File: config.mk
export PLATFORM = asap7
export DESIGN_NAME = mem_port_arbiter
export DESIGN_NICKNAME = d
export VERILOG_FILES = /design/src/rtl/mem_port_arbiter_pkg.sv /design/src/rtl/mem_lane_align.sv /design/src/rtl/mem_port_arbiter.sv
export SDC_FILE = /design/constraint.sdc
export NUM_CORES = 1
export LEC_CHECK = 0
export BUFFER_PORTS_ARGS = -buffer_cell BUFx4_ASAP7_75t_R
export CAP_MARGIN = 20
export CORE_UTILIZATION = 58
export CORNER = TC
export CTS_BUF_LIST = BUFx4_ASAP7_75t_R BUFx8_ASAP7_75t_R
export CTS_CLUSTER_DIAMETER = 40
export DETAILED_ROUTE_END_ITERATION = 8
export GPL_TIMING_DRIVEN = 1
export PLACE_DENSITY_LB_ADDON = 0.08
export SLEW_MARGIN = 20
export SYNTH_ARGS = -nofsm -noshare
export SYNTH_HDL_FRONTEND = slang
export SYNTH_SLANG_ARGS = --single-unit
File: constraint.sdc
# times in ps, capacitances in fF
create_clock -name clk -period 448 [get_ports clk]
set_clock_uncertainty 5 [all_clocks]
set_input_delay 44.8 -clock clk [delete_from_list [all_inputs] [get_ports clk]]
set_output_delay 44.8 -clock clk [all_outputs]
set_load 0.5 [all_outputs]
File: src/rtl/mem_port_arbiter_pkg.sv
// Shared definitions for the unified memory port: access-size codes from the
// main decoder and the arbiter state encoding.
package mem_port_arbiter_pkg;

   localparam logic [1:0] MEM_NONE = 2'b00;
   localparam logic [1:0] MEM_WORD = 2'b01;
   localparam logic [1:0] MEM_BYTE = 2'b10;
   localparam logic [1:0] MEM_HALF = 2'b11;

   typedef enum logic [1:0] {
      ST_IDLE  = 2'd0,
      ST_DATA  = 2'd1,
      ST_FETCH = 2'd2
   } arb_state_t;

   // Bytes are always aligned; halves need addr[0]=0, words addr[1:0]=00.
   function automatic logic is_misaligned(input logic [1:0] size, input logic [1:0] lo);
      case (size)
         MEM_WORD: return (lo != 2'b00);
         MEM_HALF: return lo[0];
         default:  return 1'b0;
      endcase
   endfunction

endpackage

File: src/rtl/mem_lane_align.sv
// Byte-lane steering for the unified memory port: store byte enables and data
// replication, load lane extraction with sign extension.
module mem_lane_align
   import mem_port_arbiter_pkg::*;
(
   input  logic [1:0]  wr_size,
   input  logic [1:0]  wr_lo,
   input  logic [31:0] wr_data,
   output logic [3:0]  wr_be,
   output logic [31:0] wr_rep,
   input  logic [1:0]  rd_size,
   input  logic [1:0]  rd_lo,
   input  logic [31:0] rd_word,
   output logic [31:0] rd_ext
);

   function automatic logic signed [31:0] sext_byte(input logic signed [7:0] b);
      return {{24{b[7]}}, b};
   endfunction

   function automatic logic signed [31:0] sext_half(input logic signed [15:0] h);
      return {{16{h[15]}}, h};
   endfunction

   logic [7:0]  rd_byte;
   logic [15:0] rd_half;

   always_comb begin
      wr_be  = 4'b1111;
      wr_rep = wr_data;
      case (wr_size)
         MEM_BYTE: begin
            wr_be  = 4'b0001 << wr_lo;
            wr_rep = {4{wr_data[7:0]}};
         end
         MEM_HALF: begin
            wr_be  = wr_lo[1] ? 4'b1100 : 4'b0011;
            wr_rep = {2{wr_data[15:0]}};
         end
         default: ;
      endcase
   end

   always_comb begin
      case (rd_lo)
         2'd0:    rd_byte = rd_word[7:0];
         2'd1:    rd_byte = rd_word[15:8];
         2'd2:    rd_byte = rd_word[23:16];
         default: rd_byte = rd_word[31:24];
      endcase
      rd_half = rd_lo[1] ? rd_word[31:16] : rd_word[15:0];
      case (rd_size)
         MEM_BYTE: rd_ext = sext_byte(rd_byte);
         MEM_HALF: rd_ext = sext_half(rd_half);
         default:  rd_ext = rd_word;
      endcase
   end

endmodule

File: src/rtl/mem_port_arbiter.sv
// Shares one single-port memory between instruction fetch and data access,
// holding the pipeline stall until every pending requester has been served.
module mem_port_arbiter
   import mem_port_arbiter_pkg::*;
#(
   parameter int ADDR_W   = 32,
   parameter int MAX_WAIT = 16
) (
   input  logic              clk,
   input  logic              rst_n,
   input  logic              if_req,
   input  logic [ADDR_W-1:0] if_addr,
   output logic [31:0]       if_rdata,
   output logic              if_ready,
   input  logic [1:0]        dm_read,
   input  logic [1:0]        dm_write,
   input  logic [ADDR_W-1:0] dm_addr,
   input  logic [31:0]       dm_wdata,
   output logic [31:0]       dm_rdata,
   output logic              dm_ready,
   output logic              stall,
   output logic              misalign_err,
   output logic              timeout_err,
   output logic              mem_req,
   output logic              mem_we,
   output logic [ADDR_W-1:0] mem_addr,
   output logic [3:0]        mem_be,
   output logic [31:0]       mem_wdata,
   input  logic [31:0]       mem_rdata,
   input  logic              mem_ack
);

   localparam int               CNT_W    = $clog2(MAX_WAIT);
   localparam logic [CNT_W-1:0] CNT_LAST = CNT_W'(MAX_WAIT - 1);

   arb_state_t        state, state_nxt;
   logic [CNT_W-1:0]  wait_cnt, wait_cnt_nxt;
   logic              if_served, if_served_nxt;
   logic              dm_served, dm_served_nxt;
   logic [1:0]        acc_size, acc_size_nxt;
   logic [1:0]        acc_lo, acc_lo_nxt;
   logic [31:0]       if_rdata_nxt, dm_rdata_nxt, mem_wdata_nxt;
   logic              if_ready_nxt, dm_ready_nxt, misalign_nxt, timeout_nxt;
   logic              mem_req_nxt, mem_we_nxt;
   logic [ADDR_W-1:0] mem_addr_nxt;
   logic [3:0]        mem_be_nxt;
   logic [3:0]        lane_be;
   logic [31:0]       lane_wdata, lane_rdata;
   logic              dm_is_wr, dm_pend, if_pend, dm_mis, if_mis, acc_done;
   logic [1:0]        dm_size;

   // A non-zero write code turns the access into a store regardless of dm_read.
   assign dm_is_wr = (dm_write != MEM_NONE);
   assign dm_size  = dm_is_wr ? dm_write : dm_read;
   assign dm_pend  = ((dm_read != MEM_NONE) || dm_is_wr) && !dm_served;
   assign if_pend  = if_req && !if_served;
   assign stall    = dm_pend || if_pend;
   assign dm_mis   = is_misaligned(dm_size, dm_addr[1:0]);
   assign if_mis   = is_misaligned(MEM_WORD, if_addr[1:0]);
   assign acc_done = mem_ack || (wait_cnt == CNT_LAST);

   mem_lane_align u_lane (
      .wr_size (dm_size),
      .wr_lo   (dm_addr[1:0]),
      .wr_data (dm_wdata),
      .wr_be   (lane_be),
      .wr_rep  (lane_wdata),
      .rd_size (acc_size),
      .rd_lo   (acc_lo),
      .rd_word (mem_rdata),
      .rd_ext  (lane_rdata)
   );

   always_comb begin
      state_nxt     = state;
      wait_cnt_nxt  = wait_cnt;
      if_served_nxt = if_served;
      dm_served_nxt = dm_served;
      acc_size_nxt  = acc_size;
      acc_lo_nxt    = acc_lo;
      if_rdata_nxt  = if_rdata;
      dm_rdata_nxt  = dm_rdata;
      if_ready_nxt  = 1'b0;
      dm_ready_nxt  = 1'b0;
      misalign_nxt  = 1'b0;
      timeout_nxt   = 1'b0;
      mem_req_nxt   = mem_req;
      mem_we_nxt    = mem_we;
      mem_addr_nxt  = mem_addr;
      mem_be_nxt    = mem_be;
      mem_wdata_nxt = mem_wdata;

      case (state)
         ST_IDLE: begin
            if (dm_pend) begin
               if (dm_mis) begin
                  dm_ready_nxt  = 1'b1;
                  misalign_nxt  = 1'b1;
                  dm_rdata_nxt  = '0;
                  dm_served_nxt = 1'b1;
               end else begin
                  state_nxt     = ST_DATA;
                  wait_cnt_nxt  = '0;
                  mem_req_nxt   = 1'b1;
                  mem_we_nxt    = dm_is_wr;
                  mem_addr_nxt  = {dm_addr[ADDR_W-1:2], 2'b00};
                  mem_be_nxt    = dm_is_wr ? lane_be : 4'b1111;
                  mem_wdata_nxt = dm_is_wr ? lane_wdata : '0;
                  acc_size_nxt  = dm_size;
                  acc_lo_nxt    = dm_addr[1:0];
               end
            end else if (if_pend) begin
               if (if_mis) begin
                  if_ready_nxt  = 1'b1;
                  misalign_nxt  = 1'b1;
                  if_rdata_nxt  = '0;
                  if_served_nxt = 1'b1;
               end else begin
                  state_nxt     = ST_FETCH;
                  wait_cnt_nxt  = '0;
                  mem_req_nxt   = 1'b1;
                  mem_we_nxt    = 1'b0;
                  mem_addr_nxt  = {if_addr[ADDR_W-1:2], 2'b00};
                  mem_be_nxt    = 4'b1111;
                  mem_wdata_nxt = '0;
               end
            end
         end
         ST_DATA: begin
            if (acc_done) begin
               state_nxt     = ST_IDLE;
               wait_cnt_nxt  = '0;
               mem_req_nxt   = 1'b0;
               mem_we_nxt    = 1'b0;
               dm_ready_nxt  = 1'b1;
               timeout_nxt   = !mem_ack;
               dm_served_nxt = 1'b1;
               dm_rdata_nxt  = mem_ack ? lane_rdata : '0;
            end else begin
               wait_cnt_nxt  = wait_cnt + CNT_W'(1);
            end
         end
         ST_FETCH: begin
            if (acc_done) begin
               state_nxt     = ST_IDLE;
               wait_cnt_nxt  = '0;
               mem_req_nxt   = 1'b0;
               mem_we_nxt    = 1'b0;
               if_ready_nxt  = 1'b1;
               timeout_nxt   = !mem_ack;
               if_served_nxt = 1'b1;
               if_rdata_nxt  = mem_ack ? mem_rdata : '0;
            end else begin
               wait_cnt_nxt  = wait_cnt + CNT_W'(1);
            end
         end
         default: state_nxt = ST_IDLE;
      endcase

      // Once the pipeline advances, the next instruction's requests are fresh.
      if (!stall) begin
         if_served_nxt = 1'b0;
         dm_served_nxt = 1'b0;
      end
   end

   always_ff @(posedge clk) begin
      if (!rst_n) begin
         state        <= ST_IDLE;
         wait_cnt     <= '0;
         if_served    <= 1'b0;
         dm_served    <= 1'b0;
         if_rdata     <= '0;
         dm_rdata     <= '0;
         if_ready     <= 1'b0;
         dm_ready     <= 1'b0;
         misalign_err <= 1'b0;
         timeout_err  <= 1'b0;
         mem_req      <= 1'b0;
         mem_we       <= 1'b0;
         mem_addr     <= '0;
         mem_be       <= '0;
         mem_wdata    <= '0;
      end else begin
         state        <= state_nxt;
         wait_cnt     <= wait_cnt_nxt;
         if_served    <= if_served_nxt;
         dm_served    <= dm_served_nxt;
         if_rdata     <= if_rdata_nxt;
         dm_rdata     <= dm_rdata_nxt;
         if_ready     <= if_ready_nxt;
         dm_ready     <= dm_ready_nxt;
         misalign_err <= misalign_nxt;
         timeout_err  <= timeout_nxt;
         mem_req      <= mem_req_nxt;
         mem_we       <= mem_we_nxt;
         mem_addr     <= mem_addr_nxt;
         mem_be       <= mem_be_nxt;
         mem_wdata    <= mem_wdata_nxt;
      end
   end

   // Lane steering for the in-flight load; only meaningful while an access is open.
   always_ff @(posedge clk) begin
      acc_size <= acc_size_nxt;
      acc_lo   <= acc_lo_nxt;
   end

endmodule

==> results of run 1 <==
Yosys cell counts (all sizes together):
master / instances / area share
AO22: 1 / 0.0012
NOR2: 4 / 0.0032
AO221: 45 / 0.059
AO21: 56 / 0.044
OA31: 1 / 0.0020
AND4: 12 / 0.011
AO32: 68 / 0.072
MAJ: 1 / 0.0012
OR3: 1 / 0.00079
TIELO: 1 / 0.00040
OAI21: 20 / 0.021
AOI22: 3 / 0.0040
OR2: 14 / 0.011
NOR3: 2 / 0.0029
OA211: 70 / 0.074
AND3: 59 / 0.047
OAI22: 8 / 0.011
AOI211: 3 / 0.0047
DFFHQN: 148 / 0.39
NAND2: 48 / 0.038
NAND3: 1 / 0.0014
BUF: 84 / 0.063
AND2: 36 / 0.028
OR4: 3 / 0.0028
AOI21: 10 / 0.011
AND5: 3 / 0.0032
OA21: 19 / 0.018
AOI221: 5 / 0.0092
INV: 168 / 0.066
metrics by stage:
stage / util / power, mW / cells
detailed placement: 0.731 / 1.14 / 1197
CTS: 0.773 / 1.46 / 1263
finish: 0.773 / 1.46 / 1264
floorplan: - / 0.991 / 895
global route: 0.773 / 1.50 / 1264
global placement: 0.731 / 1.14 / 1197
sequential cells by signal, summed over array words and instances, names as in the netlist, 2 cells and up:
register and cells:
mem_be 4, if_rdata 32, dm_rdata 32, acc_size 2, acc_lo 2, mem_wdata 32
state 2, wait_cnt 4, mem_addr 30
tightest hold or removal path: stages:
cell and delay [ps]:
BUFx4 23, AO21x1 17, AOI221x1 13
how the worst min path moves through the flow:
stage / slack (ps) / cells past startpoint / to / from
global placement: 47 / 1 / dm_rdata[1] / dm_rdata[1]
floorplan: 45 / 1 / dm_rdata[0] / dm_rdata[0]
global route: 0.4 / 3 / mem_be[0] / dm_addr[1]
CTS: 0.5 / 3 / mem_be[0] / dm_addr[1]
detailed placement: 47 / 1 / dm_rdata[0] / dm_rdata[0]
finish: 4 / 3 / mem_be[0] / dm_addr[1]
power by group through the flow:
stage | logic, mW | clock network (mW) | registers [mW]
detailed placement | 0.588 | 0 | 0.555
CTS | 0.595 | 0.324 | 0.540
global placement | 0.584 | 0 | 0.554
floorplan | 0.452 | 0 | 0.539
global route | 0.625 | 0.336 | 0.542
finish | 0.599 | 0.321 | 0.540
kinds of logic after synthesis:
group                      Yosys count  synth area share
AOI/OAI and AO/OA                  309             0.330
adders and majority gates            1           0.00119
buffers and inverters              252             0.129
DFF                                148             0.390
other                                1          0.000395
and+or+nand+nor                    183             0.150
cell type report:
type                            count  share of cell area
Timing Repair Buffer              321               0.220
Tap cell                          100              0.0203
Sequential cell                   148               0.300
Tie cell                            2            0.000608
Multi-Input combinational cell    493               0.370
Clock inverter                     14              0.0160
Clock buffer                       18              0.0214
Inverter                          168              0.0511
repair_timing:
action | in CTS | in global routing
hold buffers | 34 | 1
endpoints found under the hold margin | 34 | 1
gates resized for setup | 0 | 0
cell usage in the layout, fill, tap and decap left out, drive strengths merged:
cell type	n
AOI221	5
TIELO	2
INV	178
OA21	19
OR4	3
OAI21	20
OA211	70
AND3	59
AND5	3
AO21	56
AOI211	3
AO22	1
AO32	68
NOR3	2
NAND2	48
AOI22	3
CKINVDC	4
MAJ	1
NOR2	4
OA31	1
AND4	12
DFFHQN	148
BUF	339
OR3	1
AND2	36
OAI22	8
AOI21	10
OR2	14
NAND3	1
AO221	45
per-layer routing:
layer | track usage | vias up | part of all wire
M7 | 0 | - | 0
M6 | 0 | 0 | 0
M5 | 0.0507 | 0 | 0.056
M4 | 0.0507 | 178 | 0.16
M3 | 0.277 | 942 | 0.49
M2 | 0.297 | 5015 | 0.30
M1 | - | 3686 | -
==> results.yml, run 1 <==
yosys:
  netlist-cell-type-count: 32
  ys.warnings.count: 1
  syn_inst: 894
  ys_seq_area_frac: 0.390
  syn-cell-area_um2: 111
  ys_ff_latch: 148
  avgSynthCellArea_um2: 0.124
floorplan:
  fp.dieW_um: 15.8
  rows: 50
  core_region_area_um2: 186
  die_area_um2: 250
  die-height_um: 15.8
  start_util: 0.596
  io_pins: 275
cells_and_area:
  design_area_um2: 144
  drive_gt1_frac: 0.426
  diodes: 0
  multi_input_area_um2: 53.2
  area_growth_pct: 29.9
  seqCellArea_um2: 43.2
  nets: 1287
  nFillCells: 961
clock_tree:
  cts-buffers-inserted: 17
  cts_setup_buffers: 0
  insertion_delay_ps: 79
  cts_tree: "done"
  cts_root_buf: "BUFx4"
  htree_num_levels: 4
  clockBufferDepth: 2
  clkTransAtPathRegs_ps: 18
  cts_sinks: 148
routing:
  drc: 0
  ant_nets: 0
  first_pass_iters: 6
  finalWirelength_um: 2880
  detail_route.wirelength.m2_um: 863
  wl_per_cell_um: 2.28
  wl_m4_um: 455
  wl_m3_um: 1400
  via_per_inst: 7.77
  vias: 9821
  drtIter0Drc: 483
timing:
  setup_viol: 0
  fin_hold_ws_ps: 3.67
  relSlewSlack: 0.278
  worstMarginPinSlew_ps: 231
  grt_setup_unrepaired: "false"
  finalMaxSlewViolations: 0
  fin_crit_sh: 0.828
  hold_viol: 0
  setup_ws_ps: 77.1
  layout_min_cycle_time_ps: 371
  finalSetupTns_ps: 0
  fmax_ghz: 2.70
placed_design:
  pre_cts_slack_ps: 77.3
  port_buffers: 272
  hpwl_um: 2070
  gp_congestion: 0.603
  placed_area_um2: 136
power:
  power.density_nw_per_um2: 10100
  seqPwrFrac: 0.370
  max-vdd-ir-drop_v: 0.00389
  clkPwrFrac: 0.220
  power.leakage_nw: 139
  power_switching_mw: 0.497
  p_comb_frac: 0.410
  p_int_mw: 0.962
  swShare: 0.340
setup_path:
  worstPathMaxFanout: 24
  critical-path-max-stage-delay_ps: 82
  worstPathRequired_ps: 509
  cp-end-kind: "register"
  crit_type: "register to register"
  rr_worst_depth: 6
  worstPathArrival_ps: 432
  cp.depth: 6
  cp_top_family: "simple AND/OR/NAND/NOR gates"
  r2r_slack_ps: 77
  worst_setup_path_start_kind: "register"
  cp_slowest_cell: "DFFHQNx1"
  cp.buffers_inverters: 1
  startpoint: "state[1]"
  crit_path_end: "mem_addr[5]"
  rr_endpoint: "mem_addr[5]"
  critical_path.cell_chain: "AND2x2, NAND3x1, AO221x2, NAND2x1, BUFx3, OA211x2"
  r2r_start: "state[1]"
global_routing:
  grt_pass1_wl_um: 4430
  track_usage: 0.138
  overflow: 0
  grt_max_degree: 73
  grt_pass1_vias: 8780
flow_run:
  maxCapViolCount: 0
min_path:
  hold_path.class: "primary input to register"
run_status:
  status: "finished, final reports clean"
Power figures use the tool's default switching activity.
==> run 2: changes to the inputs <==
--- a/config.mk
+++ b/config.mk
@@ -5,9 +5,10 @@
 export SDC_FILE = /design/constraint.sdc
 export NUM_CORES = 1
 export LEC_CHECK = 0
+export ABC_AREA = 1
 export BUFFER_PORTS_ARGS = -buffer_cell BUFx4_ASAP7_75t_R
 export CAP_MARGIN = 20
-export CORE_UTILIZATION = 58
+export CORE_UTILIZATION = 50
 export CORNER = TC
 export CTS_BUF_LIST = BUFx4_ASAP7_75t_R BUFx8_ASAP7_75t_R
 export CTS_CLUSTER_DIAMETER = 40
==> constraint.sdc (replaced) <==
# times in ps, capacitances in fF
create_clock -name clk -period 310 [get_ports clk]
set_clock_uncertainty 5 [all_clocks]
set_input_delay 31 -clock clk [delete_from_list [all_inputs] [get_ports clk]]
set_output_delay 31 -clock clk [all_outputs]
set_load 0.5 [all_outputs]
==> run 2 against run 1 <==
  * Sequential power is 45% higher
  * Total power is 54% higher
  * Wire length is 2.8% higher
  * Clock power is 48% higher
  * Core utilization is 9.5 points lower
  * Sequential share of layout area is 3.6 points lower
  * Synthesized area is 11% higher
  * Combinational power is 65% higher
  * Critical path type unchanged
  * Largest cell class unchanged
==> results.yml, run 2 <==
floorplan:
  die_area_um2: 314
  io_pins: 275
  rows: 57
  core_region_area_um2: 241
  fp.dieW_um: 17.7
  start_util: 0.512
  die-height_um: 17.7
clock_tree:
  cts_sinks: 148
  cts_tree: "done"
  clockBufferDepth: 2
  clkTransAtPathRegs_ps: 20
  cts-buffers-inserted: 17
  cts_root_buf: "BUFx4"
  htree_num_levels: 4
  insertion_delay_ps: 79
yosys:
  ys_seq_area_frac: 0.350
  syn_inst: 1049
  synthTopCellsByArea: "DFFHQNx1, AOI21x1, OAI21x1"
  netlist-cell-type-count: 30
  ys.warnings.count: 1
  ys_ff_latch: 148
  synth_top_area_share: 0.350
  yosys-top-cells-count: "INVx1, DFFHQNx1, NAND2x1"
  avgSynthCellArea_um2: 0.118
  yosysTopAreaCell: "DFFHQNx1"
  yosys.cell_count.top_type: "INVx1"
  syn-cell-area_um2: 123
  async_flop_share: 0
  ys.flop_type: "DFFHQNx1"
timing:
  grt_setup_unrepaired: "false"
  layout_min_cycle_time_ps: 301
  relSlewSlack: 0.685
  finalMaxSlewViolations: 0
  finalSetupTns_ps: 0
  worstMarginPinSlew_ps: 101
  fmax_ghz: 3.32
  hold_viol: 0
  setup_viol: 0
  fin_crit_sh: 0.971
power:
  p_comb_frac: 0.440
  seqPwrFrac: 0.348
  power.leakage_nw: 154
  max-vdd-ir-drop_v: 0.00497
  swShare: 0.377
  power_switching_mw: 0.848
  power.density_nw_per_um2: 13700
  p_int_mw: 1.40
  clkPwrFrac: 0.212
routing:
  finalWirelength_um: 2970
  drtIter0Drc: 165
  wl_per_cell_um: 1.96
  via_per_inst: 6.56
  ant_nets: 0
  drc: 0
  first_pass_iters: 4
  vias: 9900
placed_design:
  hpwl_um: 2260
  gp_congestion: 0.566
  port_buffers: 272
global_routing:
  grt_pass1_wl_um: 4730
  grt_max_degree: 45
  grt_pass1_vias: 9373
  track_usage: 0.115
  overflow: 0
cells_and_area:
  area_growth_pct: 32.5
  diodes: 0
  reg_top3: "dm_rdata: 32 flops, if_rdata: 32 flops, mem_wdata: 32 flops"
  final_common_cell: "BUFx4"
  nFillCells: 1349
  final_util: 0.679
  drive_gt1_frac: 0.392
  nets: 1519
  final_cell_mix: "BUFx4, INVx1, DFFHQNx1"
setup_path:
  worst_setup_path_start_kind: "register"
  worstPathArrival_ps: 361
  worstPathRequired_ps: 370
  cp-end-kind: "register"
  worstPathMaxFanout: 35
  crit_type: "register to register"
min_path:
  hold_path.class: "primary input to register"
flow_run:
  maxCapViolCount: 0
run_status:
  status: "finished, final reports clean"
[run 2: cell count changes after synthesis, moves of 21 or more]
cell      change
OAI21x1      +57
AO221x1      -45
AND3x1       -21
AND2x2       +59
AO32x1       -68
AOI211x1     +21
INVx1        +21
OA211x2      -69
AOI21x1      +88
AO21x1       +36
NOR2x1       +41
NAND2x1      +55
[run 2: what timing repair did]
item	CTS	global route
resized for setup	0	2
hold buffers	78	1
gates cloned	0	0
hold endpoints to repair	86	1
setup endpoints to repair	1	12
setup buffers	1	0
pin swaps	0	0
[run 2: per-stage QoR]
step	setup WS, ps	area [µm²]	cells	power [mW]	hold WS [ps]
after CTS	12.4	163	1509	2.26	0.410
after global routing	0.969	164	1510	2.32	0.0352
after detailed placement	6.81	152	1399	1.78	48.1
final	9.04	164	1510	2.25	3.00
after global placement	14.1	152	1399	1.78	47.4
after floorplan	16.7	123	1050	1.53	34.2
[run 2: power by group through the flow]
stage	registers (mW)	logic (mW)	clock network (mW)
floorplan	0.804	0.728	0
global placement	0.806	0.970	0
detailed placement	0.807	0.975	0
CTS	0.784	0.994	0.479
global route	0.787	1.04	0.495
finish	0.783	0.989	0.475
[run 2: cell type report]
cell class                      count  area, µm²  share of cell area
Multi-Input combinational cell    640       65.4               0.400
Timing Repair Buffer              383       37.1               0.227
Clock buffer                       17       2.90              0.0177
Tap cell                          114       3.32              0.0203
Tie cell                            2     0.0875            0.000535
Inverter                          191       8.44              0.0516
Sequential cell                   148       43.2               0.264
Clock inverter                     15       3.12              0.0191
[run 2: metal layers]
layer / global-route usage / wire, µm / vias up
M1: - / - / 4000
M2: 0.255 / 1120 / 5183
M3: 0.227 / 1420 / 564
M4: 0.0465 / 303 / 153
M5: 0.0329 / 116 / 0
M6: 0 / 0 / 0
M7: 0 / 0 / -
[run 2: final timing paths]
path / startpoint / end / slack [ps] / cells after the start
setup / recovery: dm_served / mem_addr[15] / 9 / 9
hold reg to reg: if_served / if_served / 48 / 1
hold / removal: mem_rdata[1] / dm_rdata[1] / 3 / 5
setup reg to reg: dm_served / mem_addr[15] / 9 / 9
[run 2: kinds of logic after synthesis]
kind of cell / share of synthesized area
AOI/OAI and AO/OA: 0.310
DFF: 0.350
other: 0.000354
xor gates and xnor gates: 0.00130
buffers and inverters: 0.120
and+or+nand+nor: 0.219
[run 2: worst max-delay path, stage by stage, from the launching register on]
cell and delay (ps):
DFFHQNx1 56, INVx1 17, AOI21x1 26, INVx4 26, NAND2x2 24, INVx2 14, OAI21x1 23, BUFx8 45
OAI21x1 19, AOI21x1 16
==> run 3: changes to the inputs <==
--- a/config.mk
+++ b/config.mk
@@ -8,13 +8,17 @@
 export ABC_AREA = 1
 export BUFFER_PORTS_ARGS = -buffer_cell BUFx4_ASAP7_75t_R
 export CAP_MARGIN = 20
-export CORE_UTILIZATION = 50
+export CELL_PAD_IN_SITES_DETAIL_PLACEMENT = 1
+export CELL_PAD_IN_SITES_GLOBAL_PLACEMENT = 1
+export CORE_ASPECT_RATIO = 0.8
+export CORE_UTILIZATION = 37
 export CORNER = TC
 export CTS_BUF_LIST = BUFx4_ASAP7_75t_R BUFx8_ASAP7_75t_R
 export CTS_CLUSTER_DIAMETER = 40
 export DETAILED_ROUTE_END_ITERATION = 8
 export GPL_TIMING_DRIVEN = 1
 export PLACE_DENSITY_LB_ADDON = 0.08
+export SETUP_SLACK_MARGIN = 20.0
 export SLEW_MARGIN = 20
 export SYNTH_ARGS = -nofsm -noshare
 export SYNTH_HDL_FRONTEND = slang
==> run 3 against run 2 <==
  * Clock power is 3% higher
  * Total power increased by 3.8%
  * Hold slack got worse by 0.20 ps
  * Largest cell class unchanged
  * Via count is 0.92% higher
  * Design area rose by 2.2%
  * Register-to-register slack gained 19 ps
  * Critical path depth decreased by 2
  * Sequential power is essentially flat
  * Maximum frequency is 6.8% higher
  * Final cell count rose by 2.2%
==> results.yml, run 3 (synthesized netlist as in run 2, its figures left out) <==
timing:
  grt_setup_unrepaired: "true"
  finalMaxSlewViolations: 0
  fin_crit_sh: 0.909
  layout_min_cycle_time_ps: 282
  setup_viol: 0
  fmax_ghz: 3.55
  hold_viol: 0
  relSlewSlack: 0.520
  worstMarginPinSlew_ps: 154
floorplan:
  die_area_um2: 411
  rows: 60
  core_region_area_um2: 330
  io_pins: 275
  fp.dieW_um: 22.4
  die-height_um: 18.3
  start_util: 0.374
placed_design:
  gp_congestion: 0.528
  dp.cells: 1405
  port_buffers: 272
  hpwl_um: 2540
cells_and_area:
  reg_top3: "dm_rdata: 32 flops, if_rdata: 32 flops, mem_wdata: 32 flops"
  drive_gt1_frac: 0.406
  final_common_cell: "BUFx4"
  diodes: 0
  nFillCells: 2388
  final_cell_mix: "BUFx4, INVx1, DFFHQNx1"
  final_cells: 1543
  nets: 1546
  area_growth_pct: 35.5
  final_util: 0.507
setup_path:
  rr_worst_depth: 7
  startpoint: "acc_size[0]"
  worstPathArrival_ps: 341
  worstPathMaxFanout: 8
  worstPathRequired_ps: 369
  crit_type: "register to register"
  rr_endpoint: "dm_rdata[7]"
  worst_setup_path_start_kind: "register"
  r2r_start: "acc_size[0]"
  r2r_slack_ps: 28
  crit_path_end: "dm_rdata[7]"
  cp-end-kind: "register"
clock_tree:
  clkTransAtPathRegs_ps: 21
  htree_num_levels: 4
  cts_root_buf: "BUFx4"
  insertion_delay_ps: 81
  clockBufferDepth: 2
  cts_tree: "done"
  cts-buffers-inserted: 17
  cts_sinks: 148
min_path:
  holdPathStages: 4
  hold_path.class: "primary input to register"
routing:
  finalWirelength_um: 3400
  vias: 9991
  wl_per_cell_um: 2.20
  ant_nets: 0
  drc: 0
  via_per_inst: 6.48
  drtIter0Drc: 130
  first_pass_iters: 3
global_routing:
  overflow: 0
  track_usage: 0.101
  grt_pass1_wl_um: 5290
  grt_max_degree: 67
  grt_pass1_vias: 9943
flow_run:
  maxCapViolCount: 0
power:
  max-vdd-ir-drop_v: 0.00470
  power.density_nw_per_um2: 14000
  power.leakage_nw: 160
run_status:
  status: "finished, final reports clean"
## run 3: worst max-delay path, stage by stage (launching register included)
cell and delay, ps:
DFFHQNx1 63, INVx1 19, OR2x2 42, NOR2x1 22, AOI22x1 21, INVx1 52
OAI21x1 24, AOI21x1 15
## run 3: timing repair
item,in CTS,in global routing
gates cloned,0,3
endpoints found under the hold margin,97,1
setup endpoints to repair,76,103
setup buffers,4,9
hold buffers,89,1
gates resized for setup,4,10
pin swaps,0,3
## run 3: how the worst min path moves through the flow
stage / startpoint / to
CTS: dm_wdata[7] / mem_wdata[7]
floorplan: dm_addr[1] / acc_lo[1]
global route: dm_wdata[3] / mem_wdata[3]
detailed placement: mem_addr[31] / mem_addr[31]
global placement: if_served / if_served
finish: dm_wdata[3] / mem_wdata[3]
## run 3: area by class of cell
class / count / area (µm²) / area share
multi-input combinational: 640 / 65.6 / 0.392
sequential: 148 / 43.2 / 0.258
timing repair buffer: 410 / 40.6 / 0.243
inverter: 191 / 8.46 / 0.0506
tap: 120 / 3.50 / 0.0209
clock inverter: 15 / 2.95 / 0.0176
clock buffer: 17 / 2.90 / 0.0174
tie: 2 / 0.0875 / 0.000523
## run 3: metal layers
| layer | vias up | share of wire | track usage | wire [µm] |
|---|---|---|---|---|
| M2 | 5321 | 0.42 | 0.227 | 1410 |
| M4 | 178 | 0.075 | 0.0388 | 255 |
| M7 | - | 0 | 0 | 0 |
| M1 | 4054 | - | - | - |
| M5 | 0 | 0.044 | 0.0318 | 149 |
| M3 | 438 | 0.46 | 0.195 | 1580 |
| M6 | 0 | 0 | 0 | 0 |
## run 3: per-stage QoR
step           setup slack [ps]  hold WS [ps]  total power [mW]  instance area [µm²]  setup TNS [ps]
6_report                   28.3          2.80              2.33                  167               0
5_1_grt                    17.2         0.393              2.42                  167               0
4_1_cts                    19.2        0.0902              2.30                  165               0
3_5_place_dp              -5.31          48.2              1.80                  152            -109
3_3_place_gp               1.61          47.9              1.80                  152               0
2_1_floorplan              21.0          34.2              1.53                  124               0
## run 3: power by group
group | leakage, nW | internal, mW | total (mW) | switching, mW
logic | 121 | 0.507 | 1.06 | 0.554
clock network | 6.12 | 0.214 | 0.487 | 0.273
registers | 33.0 | 0.733 | 0.785 | 0.0527
total | 160 | 1.45 | 2.33 | 0.879
